===== src/rtl/fetch_prefetch_unit_if.sv =====
// rtl/fetch_prefetch_unit_if.sv - instruction-memory, redirect and IF/ID bundle for the fetch unit
interface fetch_prefetch_unit_if #(
    parameter int DATA_WIDTH = 32
);
    logic                  imem_req;
    logic [DATA_WIDTH-1:0] imem_addr;
    logic                  imem_ack;
    logic [DATA_WIDTH-1:0] imem_data;
    logic                  redirect;
    logic [DATA_WIDTH-1:0] redirect_pc;
    logic                  inst_ready;
    logic                  inst_valid;
    logic [DATA_WIDTH-1:0] inst;
    logic [DATA_WIDTH-1:0] inst_pc_plus4;
    logic [15:0]           redirect_count;

    // fetch unit side
    modport master (
        output imem_req, imem_addr, inst_valid, inst, inst_pc_plus4, redirect_count,
        input  imem_ack, imem_data, redirect, redirect_pc, inst_ready
    );

    // memory / pipeline side
    modport slave (
        input  imem_req, imem_addr, inst_valid, inst, inst_pc_plus4, redirect_count,
        output imem_ack, imem_data, redirect, redirect_pc, inst_ready
    );
endinterface


===== src/rtl/fetch_prefetch_unit.sv =====
// rtl/fetch_prefetch_unit.sv - credit-based instruction prefetcher with redirect flush
module fetch_prefetch_unit #(
    parameter int                DATA_WIDTH = 32,
    parameter int                DEPTH      = 4,
    parameter logic [DATA_WIDTH-1:0] RESET_PC = '0,
    parameter int                PC_INCR    = 4
) (
    input  logic                   clk,
    input  logic                   reset,
    fetch_prefetch_unit_if.master  bus
);
    localparam int PW = (DEPTH > 1) ? $clog2(DEPTH) : 1;
    localparam int CW = PW + 1;
    localparam logic [CW-1:0] DEPTH_C = CW'(DEPTH);

    localparam logic [1:0] S_IDLE = 2'd0;
    localparam logic [1:0] S_REQ  = 2'd1;
    localparam logic [1:0] S_DROP = 2'd2;

    logic [1:0]            state_q, state_d;
    logic [DATA_WIDTH-1:0] fetch_pc_q, fetch_pc_d;
    logic                  req_q, req_d;
    logic [DATA_WIDTH-1:0] addr_q, addr_d;
    logic [CW-1:0]         count_q;
    logic [PW-1:0]         rd_ptr_q, wr_ptr_q;
    logic [15:0]           redir_cnt_q;

    logic [DATA_WIDTH-1:0] fifo_inst_q [DEPTH];
    logic [DATA_WIDTH-1:0] fifo_pc4_q  [DEPTH];

    logic                  push, pop, credit;
    logic [CW-1:0]         count_after;
    logic [DATA_WIDTH-1:0] addr_incr;

    assign addr_incr = addr_q + DATA_WIDTH'(PC_INCR);

    // a redirect cycle never pushes or pops; the flush wins
    assign push = (state_q == S_REQ) && bus.imem_ack && !bus.redirect;
    assign pop  = (count_q != '0) && bus.inst_ready && !bus.redirect;

    // occupancy after this edge decides whether another fetch may be issued
    always_comb begin
        count_after = '0;
        if (!bus.redirect) begin
            count_after = count_q + {{(CW-1){1'b0}}, push} - {{(CW-1){1'b0}}, pop};
        end
    end

    assign credit = (count_after < DEPTH_C);

    // fetch sequencing: issue, back-to-back continue, or drain a stale request
    always_comb begin
        state_d    = state_q;
        fetch_pc_d = fetch_pc_q;
        req_d      = req_q;
        addr_d     = addr_q;
        case (state_q)
            S_IDLE: begin
                if (bus.redirect) begin
                    fetch_pc_d = bus.redirect_pc;
                end else if (credit) begin
                    req_d   = 1'b1;
                    addr_d  = fetch_pc_q;
                    state_d = S_REQ;
                end
            end
            S_REQ: begin
                if (bus.imem_ack && !bus.redirect) begin
                    fetch_pc_d = addr_incr;
                    if (credit) begin
                        addr_d = addr_incr;
                    end else begin
                        req_d   = 1'b0;
                        state_d = S_IDLE;
                    end
                end else if (bus.imem_ack) begin
                    fetch_pc_d = bus.redirect_pc;
                    req_d      = 1'b0;
                    state_d    = S_IDLE;
                end else if (bus.redirect) begin
                    fetch_pc_d = bus.redirect_pc;
                    state_d    = S_DROP;
                end
            end
            S_DROP: begin
                if (bus.imem_ack) begin
                    // FIFO was flushed on entry, so the follow-up fetch always has credit
                    addr_d     = bus.redirect ? bus.redirect_pc : fetch_pc_q;
                    fetch_pc_d = bus.redirect ? bus.redirect_pc : fetch_pc_q;
                    state_d    = S_REQ;
                end else if (bus.redirect) begin
                    fetch_pc_d = bus.redirect_pc;
                end
            end
            default: begin
                state_d = S_IDLE;
                req_d   = 1'b0;
            end
        endcase
    end

    // fetch state and registered memory request
    always_ff @(posedge clk or posedge reset) begin
        if (reset) begin
            state_q    <= S_IDLE;
            fetch_pc_q <= RESET_PC;
            req_q      <= 1'b0;
            addr_q     <= RESET_PC;
        end else begin
            state_q    <= state_d;
            fetch_pc_q <= fetch_pc_d;
            req_q      <= req_d;
            addr_q     <= addr_d;
        end
    end

    // FIFO pointers and occupancy; redirect empties the queue
    always_ff @(posedge clk or posedge reset) begin
        if (reset) begin
            count_q  <= '0;
            rd_ptr_q <= '0;
            wr_ptr_q <= '0;
        end else if (bus.redirect) begin
            count_q  <= '0;
            rd_ptr_q <= '0;
            wr_ptr_q <= '0;
        end else begin
            count_q <= count_after;
            if (push) begin
                wr_ptr_q <= wr_ptr_q + PW'(1);
            end
            if (pop) begin
                rd_ptr_q <= rd_ptr_q + PW'(1);
            end
        end
    end

    // FIFO storage; contents are don't-care while the entry is not counted
    always_ff @(posedge clk) begin
        if (push) begin
            fifo_inst_q[wr_ptr_q] <= bus.imem_data;
            fifo_pc4_q[wr_ptr_q]  <= addr_incr;
        end
    end

    // saturating count of redirect cycles
    always_ff @(posedge clk or posedge reset) begin
        if (reset) begin
            redir_cnt_q <= '0;
        end else if (bus.redirect && (redir_cnt_q != 16'hFFFF)) begin
            redir_cnt_q <= redir_cnt_q + 16'd1;
        end
    end

    assign bus.imem_req       = req_q;
    assign bus.imem_addr      = addr_q;
    assign bus.inst_valid     = (count_q != '0);
    assign bus.inst           = (count_q != '0) ? fifo_inst_q[rd_ptr_q] : '0;
    assign bus.inst_pc_plus4  = (count_q != '0) ? fifo_pc4_q[rd_ptr_q]  : '0;
    assign bus.redirect_count = redir_cnt_q;

    a_no_push_when_full: assert property (@(posedge clk) disable iff (reset)
        !(push && (count_q == DEPTH_C)));

endmodule


===== src/flat_wrapper.sv =====
// flat-port wrapper written by rule: the top's interface ports become plain ports
module fetch_prefetch_unit_flat 
#(
    parameter int                DATA_WIDTH = 32,
    parameter int                DEPTH      = 4,
    parameter logic [DATA_WIDTH-1:0] RESET_PC = '0,
    parameter int                PC_INCR    = 4
)
  (clk, reset, bus_imem_req, bus_imem_addr, bus_inst_valid, bus_inst, bus_inst_pc_plus4, bus_redirect_count, bus_imem_ack, bus_imem_data, bus_redirect, bus_redirect_pc, bus_inst_ready);
  fetch_prefetch_unit_if #(.DATA_WIDTH(DATA_WIDTH)) bus_i ();
  input  logic clk;
  input  logic reset;
  output wire logic [$bits(bus_i.imem_req)-1:0] bus_imem_req;
  output wire logic [$bits(bus_i.imem_addr)-1:0] bus_imem_addr;
  output wire logic [$bits(bus_i.inst_valid)-1:0] bus_inst_valid;
  output wire logic [$bits(bus_i.inst)-1:0] bus_inst;
  output wire logic [$bits(bus_i.inst_pc_plus4)-1:0] bus_inst_pc_plus4;
  output wire logic [$bits(bus_i.redirect_count)-1:0] bus_redirect_count;
  input wire logic [$bits(bus_i.imem_ack)-1:0] bus_imem_ack;
  input wire logic [$bits(bus_i.imem_data)-1:0] bus_imem_data;
  input wire logic [$bits(bus_i.redirect)-1:0] bus_redirect;
  input wire logic [$bits(bus_i.redirect_pc)-1:0] bus_redirect_pc;
  input wire logic [$bits(bus_i.inst_ready)-1:0] bus_inst_ready;
  assign bus_imem_req = bus_i.imem_req;
  assign bus_imem_addr = bus_i.imem_addr;
  assign bus_inst_valid = bus_i.inst_valid;
  assign bus_inst = bus_i.inst;
  assign bus_inst_pc_plus4 = bus_i.inst_pc_plus4;
  assign bus_redirect_count = bus_i.redirect_count;
  assign bus_i.imem_ack = bus_imem_ack;
  assign bus_i.imem_data = bus_imem_data;
  assign bus_i.redirect = bus_redirect;
  assign bus_i.redirect_pc = bus_redirect_pc;
  assign bus_i.inst_ready = bus_inst_ready;
  fetch_prefetch_unit #(.DATA_WIDTH(DATA_WIDTH), .DEPTH(DEPTH), .RESET_PC(RESET_PC), .PC_INCR(PC_INCR)) u_core (.clk(clk), .reset(reset), .bus(bus_i));
endmodule

===== config.mk =====
export PLATFORM = asap7
export DESIGN_NAME = fetch_prefetch_unit_flat
export DESIGN_NICKNAME = d
export VERILOG_FILES = /design/src/rtl/fetch_prefetch_unit_if.sv /design/src/rtl/fetch_prefetch_unit.sv /design/src/flat_wrapper.sv
export SDC_FILE = /design/constraint.sdc
export NUM_CORES = 1
export LEC_CHECK = 0
export ABC_CLOCK_PERIOD_IN_PS = 540
export BUFFER_PORTS_ARGS = -buffer_cell BUFx2_ASAP7_75t_R
export CAP_MARGIN = 0
export CORE_MARGIN = 0.5
export CORE_UTILIZATION = 40
export CORNER = TC
export CTS_CLUSTER_DIAMETER = 15
export DETAILED_ROUTE_END_ITERATION = 12
export GPL_ROUTABILITY_DRIVEN = 0
export HOLD_SLACK_MARGIN = 12.0
export SYNTH_ARGS = -nofsm -noshare
export SYNTH_HDL_FRONTEND = slang
export SYNTH_SLANG_ARGS = --single-unit

===== constraint.sdc =====
# times in ps, capacitances in fF
create_clock -name clk -period 540 [get_ports clk]
set_input_delay 54 -clock clk [delete_from_list [all_inputs] [get_ports clk]]
set_output_delay 54 -clock clk [all_outputs]
set_load 2 [all_outputs]

==> impl_metrics.py, run 1 <==
metrics = {
    "status": {
        "status": "finished clean",
    },
    "finish": {
        "n_fill_cell": 3257,
        "multi_input_area_sq_um": 123,
        "nNetsFinal": 2314,
        "regArea_sq_um": 109,
        "syn_to_final_growth_pct": 12.8,
        "drive_gt1_frac": 0.346,
        "n_antenna_cell": 0,
    },
    "logic_synthesis": {
        "yosysSeqAreaShare": 0.430,
        "syn_inst": 1961,
        "synthArstFlopShare": 0.260,
        "synth.top_cells.by_count": "AO21x1 (304), DFFHQNx1 (256), INVx1 (221)",
        "synth_area_per_cell_sq_um": 0.129,
        "yosysUniqueCellTypes": 35,
        "synth_top_area_cell": "DFFHQNx1",
        "ys.warnings.count": 1,
        "netlist.area_leader.share": 0.295,
        "synth.most_common_cell": "AO21x1",
        "yosys-top-cells-area": "DFFHQNx1 (29%), DFFASRHQNx1 (13%), AO21x1 (11%), OA211x2 (6.4%), NOR2x1 (6.0%)",
        "ys_ff_latch": 346,
        "syn-cell-area_sq_um": 253,
        "synth_ff_type": "DFFHQNx1",
    },
    "hold_path": {
        "hold_path_end": "u_core.fetch_pc_q[30]",
        "hold_depth": 5,
        "min_path_type": "input pin to register",
        "hold_start": "bus_redirect_pc[30]",
    },
    "die": {
        "rows": 93,
        "num_io_pins": 183,
        "die_w_um": 26.2,
        "core_region_area_sq_um": 631,
        "chipHeight_um": 26.2,
        "die_area_sq_um": 684,
        "start_util": 0.402,
    },
    "power": {
        "swShare": 0.353,
        "vdd_ir_drop_max_mv": 3.94,
        "switchingPower_mw": 1.25,
        "power_frac_comb": 0.441,
        "intPower_mw": 2.30,
        "pwr-share-seq": 0.394,
        "p_per_area_nw_per_um2": 12400,
        "p_leak_nw": 241,
        "clock_power_share": 0.164,
    },
    "global_routing": {
        "grt_max_degree": 123,
        "grt_usage": 0.102,
        "grt_overflow": 0,
        "grt_pass1_wl_um": 8980,
        "first_global_vias": 17100,
    },
    "clock_network": {
        "clk_pin_slew_worst_paths_ps": 17,
        "htree_num_levels": 1,
        "cts.sink_count": 346,
        "cts_buffers": 21,
        "tritoncts": "done",
        "insertion_delay_ps": 93,
        "post_cts_resized": 0,
        "ctsLongestPathBuffers": 3,
        "clockRootBuffer": "BUFx8",
    },
    "run": {
        "cap_viol_max_count": 0,
    },
    "worst_setup_path": {
        "crit_buf_inv": 2,
        "end_kind": "output port",
        "critPathRequiredTime_ps": 486,
        "r2r-end": "u_core.bus.imem_addr[28]",
        "max_stage_delay_ps": 114,
        "cp_slowest_cell": "DFFASRHQNx1",
        "crit_chain": "BUFx10 -> NAND2x1 -> OA211x2 -> OA21x2 -> BUFx2",
        "reg2reg_depth": 11,
        "crit-reg2reg-launch": "u_core.count_q[0]",
        "reg2reg_slack_ps": 67,
        "critical_path_arrival_ps": 437,
        "startpoint_type": "register",
        "path_delay_family": "flip-flops",
        "critical_path_class": "register to output port",
        "worstPathMaxFanout": 74,
    },
    "drt": {
        "routed-wl-m3_um": 2740,
        "first_pass_iters": 6,
        "num_vias": 18500,
        "viasPerCell": 7.44,
        "route.m4.wl_um": 510,
        "drt_iter0_drc": 475,
        "wl_um": 5890,
        "drc": 0,
        "wl_m2_um": 2510,
        "wl_per_cell_um": 2.37,
        "ant_nets": 0,
    },
    "timing": {
        "timing.final.crit_period_ps": 491,
        "finalClockSkew_ps": 9.52,
        "finalSetupViolCount": 0,
        "fin_tns_setup_ps": 0,
        "min_period_over_period": 0.909,
        "rsz0062_at_grt": "false",
        "setup_slack_ps": 49.2,
        "fmax_ghz": 2.04,
        "max_slew_margin": 0.168,
        "slew_violations": 0,
        "max_slew.worst_pin.slew_ps": 266,
        "hold_viol": 0,
    },
    "placed_design": {
        "port_buffers": 182,
        "dp_slack_ps": 74.7,
        "place_hpwl_um": 3620,
    },
}
## sequential cells by signal, summed over array words and instances, names as in the netlist
name	cells
u_core.fifo_inst_q	128
u_core.fifo_pc4_q	128
u_core.bus.imem_addr	32
u_core.fetch_pc_q	32
u_core.bus.redirect_count	16
u_core.count_q	3
u_core.rd_ptr_q	2
u_core.state_q	2
u_core.wr_ptr_q	2
u_core.bus.imem_req	1
## repair_timing
item / 4_1_cts / 5_1_grt
endpoints found under the hold margin: 220 / 0
hold buffers: 115 / 0
setup buffers: 0 / 0
## worst register-to-register path: stages, from the launching register on
cell         delay (ps)
DFFASRHQNx1          77
NAND3x1              33
AND4x1               47
OAI21x1              17
FAx1                 25
XNOR2x2              41
XNOR2x2              32
AND3x1               39
AOI22x1              41
BUFx3                49
AO221x1              35
OA22x2               27
## power by group through the flow
stage / logic (mW) / registers [mW] / clock network, mW
floorplan: 1.27 / 1.40 / 0
global placement: 1.54 / 1.42 / 0
detailed placement: 1.55 / 1.42 / 0
CTS: 1.57 / 1.40 / 0.590
global route: 1.65 / 1.42 / 0.611
finish: 1.57 / 1.40 / 0.584
## routing by layer
layer	up-vias	track usage	part of all wire
M4	134	0.0194	0.087
M6	0	0	0
M3	1014	0.202	0.47
M2	10300	0.262	0.43
M7	-	0	0
M1	7070	-	-
M5	0	0.0158	0.022
## cells by family (layout without fill, tap and decap cells)
| logic type | after synthesis | after routing | share of synthesized area |
|---|---|---|---|
| AO/OA/AOI/OAI | 647 | 647 | 0.268 |
| AND/OR/NAND/NOR | 553 | 553 | 0.194 |
| flip-flops | 346 | 346 | 0.430 |
| adder cells (fa/ha/maj) | 1 | 1 | 0.000806 |
| other | 1 | 90 | 0.000173 |
| XOR/XNOR | 39 | 39 | 0.0249 |
| buffers and inverters | 374 | 581 | 0.0829 |
## placed cells by master, fill, tap and decap left out, types with 5 or more instances in the layout
cell type    Yosys  final
AND2x2         107    107
AND3x1          31     31
AND4x1           5      5
AO21x1         304    304
AO221x1         10     10
AO222x2         26     26
AO22x1          29     29
AO32x1          15     15
AOI21x1          8      8
AOI22x1          5      5
BUFx10           0      5
BUFx16f          0     18
BUFx2          144    299
BUFx3            8     17
BUFx6f           0      7
BUFx8            0      5
DFFASRHQNx1     90     90
DFFHQNx1       256    256
INVx1          221    219
INVx3            0      5
NAND2x1        162    162
NOR2x1         175    175
OA211x2        139    139
OA21x2          89     89
OAI21x1         18     18
OR2x2           18     18
OR3x1           29     29
OR4x1           14     14
OR5x1            8      8
TIEHIx1          1     90
XNOR2x2         35     35
## cell type report
cell class / instances / area share
tap: 233 / 0.0238
clock inverter: 7 / 0.00204
multi-input combinational: 1240 / 0.432
tie: 90 / 0.0138
inverter: 221 / 0.0340
sequential: 346 / 0.381
clock buffer: 29 / 0.0271
timing repair buffer: 324 / 0.0867
## worst max path at each step
stage / cells past startpoint / slack, ps / startpoint / endpoint
final: 5 / 49 / u_core.rd_ptr_q[0] / bus_inst[6]
after global placement: 11 / 78 / u_core.count_q[0] / u_core.bus.imem_addr[28]
after global routing: 5 / 38 / u_core.rd_ptr_q[0] / bus_inst[15]
after floorplan: 14 / 59 / u_core.state_q[0] / u_core.bus.imem_addr[27]
after detailed placement: 11 / 75 / u_core.count_q[0] / u_core.bus.imem_addr[28]
after CTS: 5 / 61 / u_core.rd_ptr_q[0] / bus_inst[23]
## through the flow
step / instance area [sq um] / std cells / total power, mW / utilization / hold WS [ps]
final: 286 / 2490 / 3.55 / 0.453 / 16.8
after global routing: 286 / 2490 / 3.67 / 0.453 / 12.2
after CTS: 286 / 2490 / 3.56 / 0.453 / 12.1
after detailed placement: 269 / 2339 / 2.97 / 0.427 / 54.0
after global placement: 269 / 2339 / 2.96 / 0.427 / 53.5
after floorplan: 257 / 2050 / 2.67 / - / 52.1
Note: power is estimated with default switching activity, not from simulation.
==> run 2: changes to the inputs <==
--- a/config.mk
+++ b/config.mk
@@ -5,6 +5,7 @@
 export SDC_FILE = /design/constraint.sdc
 export NUM_CORES = 1
 export LEC_CHECK = 0
+export ABC_AREA = 1
 export ABC_CLOCK_PERIOD_IN_PS = 540
 export BUFFER_PORTS_ARGS = -buffer_cell BUFx2_ASAP7_75t_R
 export CAP_MARGIN = 0
@@ -14,6 +15,7 @@
 export CTS_CLUSTER_DIAMETER = 15
 export DETAILED_ROUTE_END_ITERATION = 12
 export GPL_ROUTABILITY_DRIVEN = 0
+export GPL_TIMING_DRIVEN = 0
 export HOLD_SLACK_MARGIN = 12.0
 export SYNTH_ARGS = -nofsm -noshare
 export SYNTH_HDL_FRONTEND = slang
==> impl_metrics.py, run 2 <==
metrics = {
    "status": {
        "status": "finished clean",
    },
    "logic_synthesis": {
        "syn_inst": 1997,
        "yosys-top-cells-area": "DFFHQNx1 (28%), AO21x1 (17%), DFFASRHQNx1 (13%), NOR2x1 (8.7%), AOI21x1 (6.6%)",
        "synthArstFlopShare": 0.260,
        "synth-compound-area-share": 0.308,
        "synth_area_per_cell_sq_um": 0.131,
        "syn-cell-area_sq_um": 262,
        "synth_comb_area_leader": "compound AO/OA/AOI/OAI gates",
        "ys.warnings.count": 1,
        "yosysUniqueCellTypes": 41,
        "synth.top_cells.by_count": "AO21x1 (498), NOR2x1 (261), DFFHQNx1 (256)",
        "synth_ff_type": "DFFHQNx1",
        "synth-xor-area-share": 0.0214,
        "synthSimpleGateAreaFrac": 0.187,
        "synthAdderAreaFrac": 0.000779,
        "yosysSeqAreaShare": 0.415,
        "netlist.area_leader.share": 0.285,
        "synth_top_area_cell": "DFFHQNx1",
        "ys_ff_latch": 346,
        "synth.most_common_cell": "AO21x1",
    },
    "timing": {
        "finalClockSkew_ps": 9.37,
        "max_slew.worst_pin.slew_ps": 113,
        "timing.final.crit_period_ps": 515,
        "slew_violations": 0,
        "finalSetupViolCount": 0,
        "rsz0062_at_grt": "false",
        "max_slew_margin": 0.648,
        "min_period_over_period": 0.953,
        "hold_viol": 0,
        "fin_tns_setup_ps": 0,
        "fmax_ghz": 1.94,
    },
    "finish": {
        "final_area_sq_um": 302,
        "mostFrequentLayoutCell": "AO21x1",
        "final_cell_mix": "AO21x1 (498), BUFx2 (405), NOR2x1 (261), DFFHQNx1 (256), AOI21x1 (149)",
        "n_antenna_cell": 0,
        "drive_gt1_frac": 0.270,
        "post-route-util": 0.466,
        "finalNonFillerCells": 2637,
        "syn_to_final_growth_pct": 15.3,
        "nNetsFinal": 2456,
        "largest_registers": "u_core.fifo_inst_q x128, u_core.fifo_pc4_q x128",
    },
    "clock_network": {
        "clk_pin_slew_worst_paths_ps": 18,
        "htree_num_levels": 1,
        "postCtsSetupBuffers": 0,
        "post_cts_resized": 0,
        "clockRootBuffer": "BUFx8",
        "insertion_delay_ps": 93,
        "cts_buffers": 21,
        "cts_hold_buffers": 94,
        "cts.sink_count": 346,
        "ctsLongestPathBuffers": 3,
        "tritoncts": "done",
    },
    "worst_setup_path": {
        "max_stage_delay_ps": 61,
        "startpoint_type": "register",
        "critical_path_class": "register to register",
        "critical_path_arrival_ps": 587,
        "cp_slowest_cell": "DFFASRHQNx1",
        "crit_chain": "BUFx2 -> NOR2x2 -> INVx2 -> BUFx2 -> OR3x1 -> FAx1 -> INVx1 -> NOR2x1 -> INVx1 -> NAND3x1 -> INVx2 -> NAND2x1 -> NAND2x2 -> BUFx6f -> AND2x2 -> AOI21x1",
        "critPathRequiredTime_ps": 613,
        "path_delay_family": "buffers and inverters",
        "end_kind": "register",
        "crit_buf_inv": 7,
        "worstPathMaxFanout": 10,
    },
    "placed_design": {
        "place_area_sq_um": 287,
        "place_hpwl_um": 4990,
        "port_buffers": 181,
        "dp_cells": 2505,
    },
    "drt": {
        "drc": 0,
        "first_pass_iters": 3,
        "wl_um": 6730,
        "wl_per_cell_um": 2.55,
        "num_vias": 19700,
        "drt_iter0_drc": 335,
        "ant_nets": 0,
        "viasPerCell": 7.46,
    },
    "power": {
        "p_per_area_nw_per_um2": 13200,
        "p_leak_nw": 246,
        "vdd_ir_drop_max_mv": 3.89,
    },
    "die": {
        "die_area_sq_um": 708,
        "core_region_area_sq_um": 648,
        "num_io_pins": 183,
        "rows": 94,
        "die_w_um": 26.6,
        "chipHeight_um": 26.6,
        "start_util": 0.404,
    },
    "hold_path": {
        "min_path_type": "input pin to register",
    },
    "run": {
        "cap_viol_max_count": 0,
    },
    "global_routing": {
        "grt_overflow": 0,
        "first_global_vias": 17700,
        "grt_usage": 0.112,
        "grt_max_degree": 39,
        "grt_pass1_wl_um": 10000,
    },
}
## run 2: stage by stage
| step | setup slack (ps) | total power, mW | hold WS [ps] |
|---|---|---|---|
| 3_3_place_gp | 23.9 | 3.41 | 51.3 |
| 5_1_grt | 1.09 | 4.13 | 12.3 |
| 4_1_cts | 25.0 | 4.01 | 12.1 |
| 2_1_floorplan | 79.0 | 3.03 | 49.3 |
| 3_5_place_dp | 26.4 | 3.43 | 51.7 |
| 6_report | 25.4 | 3.99 | 15.7 |
## run 2: layout make-up
cell class / instances / area (sq um)
fillers: 3366 / 346
multi-input cells: 1376 / 136
flip-flops and latches: 346 / 109
repair buffers: 277 / 20.8
plain buffers: 148 / 11.8
clock buffers: 31 / 7.46
well taps: 236 / 6.88
inverters: 126 / 5.80
tie cells: 90 / 3.94
clock inverters: 7 / 0.933
## run 2: worst paths after layout
check                                                to  slack [ps]                    start  cells past startpoint
min                                u_core.fetch_pc_q[2]          16       bus_redirect_pc[2]                      4
min in group asynchronous  u_core.bus.redirect_count[0]          33                    reset                      6
min reg2reg                     u_core.fifo_pc4_q[3][4]          52  u_core.fifo_pc4_q[3][4]                      1
max                            u_core.bus.imem_addr[24]          25        u_core.state_q[0]                     16
max in group asynchronous         u_core.fetch_pc_q[30]         403                    reset                      8
max reg2reg                    u_core.bus.imem_addr[24]          25        u_core.state_q[0]                     16
## run 2: routing by layer
metal	GRT usage	vias to the layer above	wire length, um
M7	0	-	0
M6	0	0	0
M5	0.0131	0	120
M4	0.0173	141	544
M3	0.237	1115	3360
M2	0.276	11000	2700
M1	-	7398	-
## run 2: report_power, final
group          internal (mW)  switching (mW)
registers               1.26           0.209
clock network          0.293           0.283
logic                  0.883            1.06
## run 2: logic make-up after synthesis
family / Yosys count
other: 1
AO/OA/AOI/OAI: 805
flip-flops: 346
buffers and inverters: 274
AND/OR/NAND/NOR: 535
XOR/XNOR: 35
adder cells (fa/ha/maj): 1
## run 2: worst register-to-register path, stage delays in order (launching register included)
cell,delay [ps]
DFFASRHQNx1,61
BUFx2,43
NOR2x2,32
INVx2,30
BUFx2,48
OR3x1,45
FAx1,24
INVx1,20
NOR2x1,14
INVx1,11
NAND3x1,18
INVx2,16
NAND2x1,29
NAND2x2,33
BUFx6f,37
AND2x2,25
AOI21x1,12
==> run 3: changes to the inputs <==
--- a/config.mk
+++ b/config.mk
@@ -9,14 +9,15 @@
 export ABC_CLOCK_PERIOD_IN_PS = 540
 export BUFFER_PORTS_ARGS = -buffer_cell BUFx2_ASAP7_75t_R
 export CAP_MARGIN = 0
-export CORE_MARGIN = 0.5
-export CORE_UTILIZATION = 40
+export CORE_MARGIN = 2.5
+export CORE_UTILIZATION = 60
 export CORNER = TC
 export CTS_CLUSTER_DIAMETER = 15
 export DETAILED_ROUTE_END_ITERATION = 12
 export GPL_ROUTABILITY_DRIVEN = 0
 export GPL_TIMING_DRIVEN = 0
 export HOLD_SLACK_MARGIN = 12.0
+export PLACE_DENSITY = 0.82
 export SYNTH_ARGS = -nofsm -noshare
 export SYNTH_HDL_FRONTEND = slang
 export SYNTH_SLANG_ARGS = --single-unit
==> impl_metrics.py, run 3 (synthesis results as in run 2) <==
metrics = {
    "drt": {
        "wl_per_cell_um": 2.49,
        "drt_iter0_drc": 412,
        "first_pass_iters": 4,
        "ant_nets": 0,
        "drc": 0,
        "wl_m2_um": 2190,
        "viasPerCell": 7.57,
        "route.m4.wl_um": 930,
        "wl_um": 6680,
        "routed-wl-m3_um": 3360,
        "num_vias": 20300,
    },
    "worst_setup_path": {
        "end_kind": "register",
        "startpoint_type": "register",
        "critical_path_class": "register to register",
        "worstPathMaxFanout": 17,
        "reg2reg_depth": 15,
        "critPathRequiredTime_ps": 622,
        "max_stage_delay_ps": 63,
        "cp_slowest_cell": "DFFASRHQNx1",
        "crit_chain": "BUFx2 -> NOR2x2 -> INVx2 -> OR3x1 -> FAx1 -> INVx1 -> NOR2x1 -> INVx1 -> NAND3x1 -> INVx2 -> NAND2x1 -> NAND2x2 -> BUFx6f -> AND2x2 -> AOI21x1",
        "critical_path_arrival_ps": 585,
        "reg2reg_slack_ps": 37,
        "crit-reg2reg-launch": "u_core.state_q[0]",
        "r2r-end": "u_core.bus.imem_addr[27]",
    },
    "finish": {
        "largest_registers": "u_core.fifo_inst_q x128, u_core.fifo_pc4_q x128",
        "nNetsFinal": 2567,
        "finalNonFillerCells": 2682,
        "final_area_sq_um": 309,
        "post-route-util": 0.722,
        "final_cell_mix": "BUFx2 (500), AO21x1 (498), NOR2x1 (261), DFFHQNx1 (256), AOI21x1 (149)",
        "syn_to_final_growth_pct": 17.9,
        "drive_gt1_frac": 0.307,
        "mostFrequentLayoutCell": "BUFx2",
        "n_antenna_cell": 0,
        "n_fill_cell": 2113,
    },
    "die": {
        "die_area_sq_um": 671,
        "chipHeight_um": 25.9,
        "start_util": 0.613,
        "core_region_area_sq_um": 428,
        "num_io_pins": 183,
        "rows": 76,
        "die_w_um": 25.9,
    },
    "clock_network": {
        "tritoncts": "done",
        "postCtsSetupBuffers": 0,
        "clockRootBuffer": "BUFx4",
        "insertion_delay_ps": 106,
        "clk_pin_slew_worst_paths_ps": 16,
        "htree_num_levels": 2,
        "post_cts_resized": 0,
        "ctsLongestPathBuffers": 3,
        "cts.sink_count": 346,
        "cts_buffers": 43,
    },
    "timing": {
        "min_period_over_period": 0.931,
        "rsz0062_at_grt": "false",
        "slew_violations": 0,
        "finalClockSkew_ps": 8.75,
        "hold_viol": 0,
        "fmax_ghz": 1.99,
        "timing.final.crit_period_ps": 503,
        "finalSetupViolCount": 0,
        "holdWs_ps": 18.9,
        "fin_tns_setup_ps": 0,
        "max_slew.worst_pin.slew_ps": 125,
        "max_slew_margin": 0.608,
    },
    "global_routing": {
        "grt_overflow": 0,
        "grt_pass1_wl_um": 10100,
        "first_global_vias": 18700,
        "grt_max_degree": 34,
        "grt_usage": 0.116,
    },
    "run": {
        "cap_viol_max_count": 0,
    },
    "hold_path": {
        "hold_path_end": "u_core.rd_ptr_q[0]",
        "hold_depth": 5,
        "min_path_type": "input pin to register",
        "hold_start": "bus_inst_ready",
    },
    "power": {
        "p_per_area_nw_per_um2": 13300,
        "p_leak_nw": 255,
        "vdd_ir_drop_max_mv": 5.89,
    },
    "placed_design": {
        "place_area_sq_um": 284,
        "place_hpwl_um": 4890,
        "port_buffers": 181,
        "dp_cells": 2421,
    },
    "status": {
        "status": "finished clean",
    },
}
[run 3: worst max-delay path: cells and delay by family, from the launching register on]
family	cells	cell delay, ps
flops	1	63
compound gates	1	12
buf+inv	6	169
simple gates	7	196
fa+ha+maj	1	25
[run 3: where the power goes]
group          switching, mW  internal [mW]  leakage [nW]
sequential             0.213           1.26          71.7
clock                  0.282          0.375          14.8
combinational           1.07          0.911           168
total                   1.57           2.55           255
[run 3: metrics by stage]
stage / setup WS [ps] / power, mW
finish: 37.0 / 4.12
global route: 22.6 / 4.25
CTS: 21.3 / 4.11
detailed placement: 26.6 / 3.42
global placement: 32.9 / 3.39
floorplan: 79.0 / 3.03
[run 3: per-layer routing]
metal	vias to the layer above	share of wire	track usage
M7	-	0	0
M6	2	0	0
M5	2	0.029	0.0218
M4	180	0.14	0.0383
M3	1534	0.50	0.249
M2	11000	0.33	0.252
M1	7638	-	-
[run 3: how the worst max path moves through the flow]
stage | from | endpoint | depth (start not counted)
2_1_floorplan | u_core.state_q[0] | u_core.bus.imem_addr[11] | 17
3_3_place_gp | u_core.state_q[0] | u_core.bus.imem_addr[11] | 17
3_5_place_dp | u_core.state_q[0] | u_core.bus.imem_addr[27] | 16
4_1_cts | u_core.state_q[0] | u_core.bus.imem_addr[27] | 16
5_1_grt | u_core.state_q[0] | u_core.bus.imem_addr[27] | 15
6_report | u_core.state_q[0] | u_core.bus.imem_addr[27] | 15
[run 3: what timing repair did]
| action | CTS | global route |
|---|---|---|
| endpoints found under the hold margin | 207 | 1 |
| endpoints found under the setup margin | 0 | 1 |
| hold buffers | 183 | 1 |
[run 3: layout make-up]
class                      instances  area (sq um)  share of cell area
tap                              152          4.43              0.0143
clock inverter                     5         0.394             0.00127
tie                               90          3.94              0.0127
inverter                         126          5.80              0.0188
timing repair buffer             367          27.3              0.0882
multi-input combinational       1376           136               0.439
sequential                       346           109               0.352
buffer                           147          11.7              0.0380
clock buffer                      73          10.9              0.0352
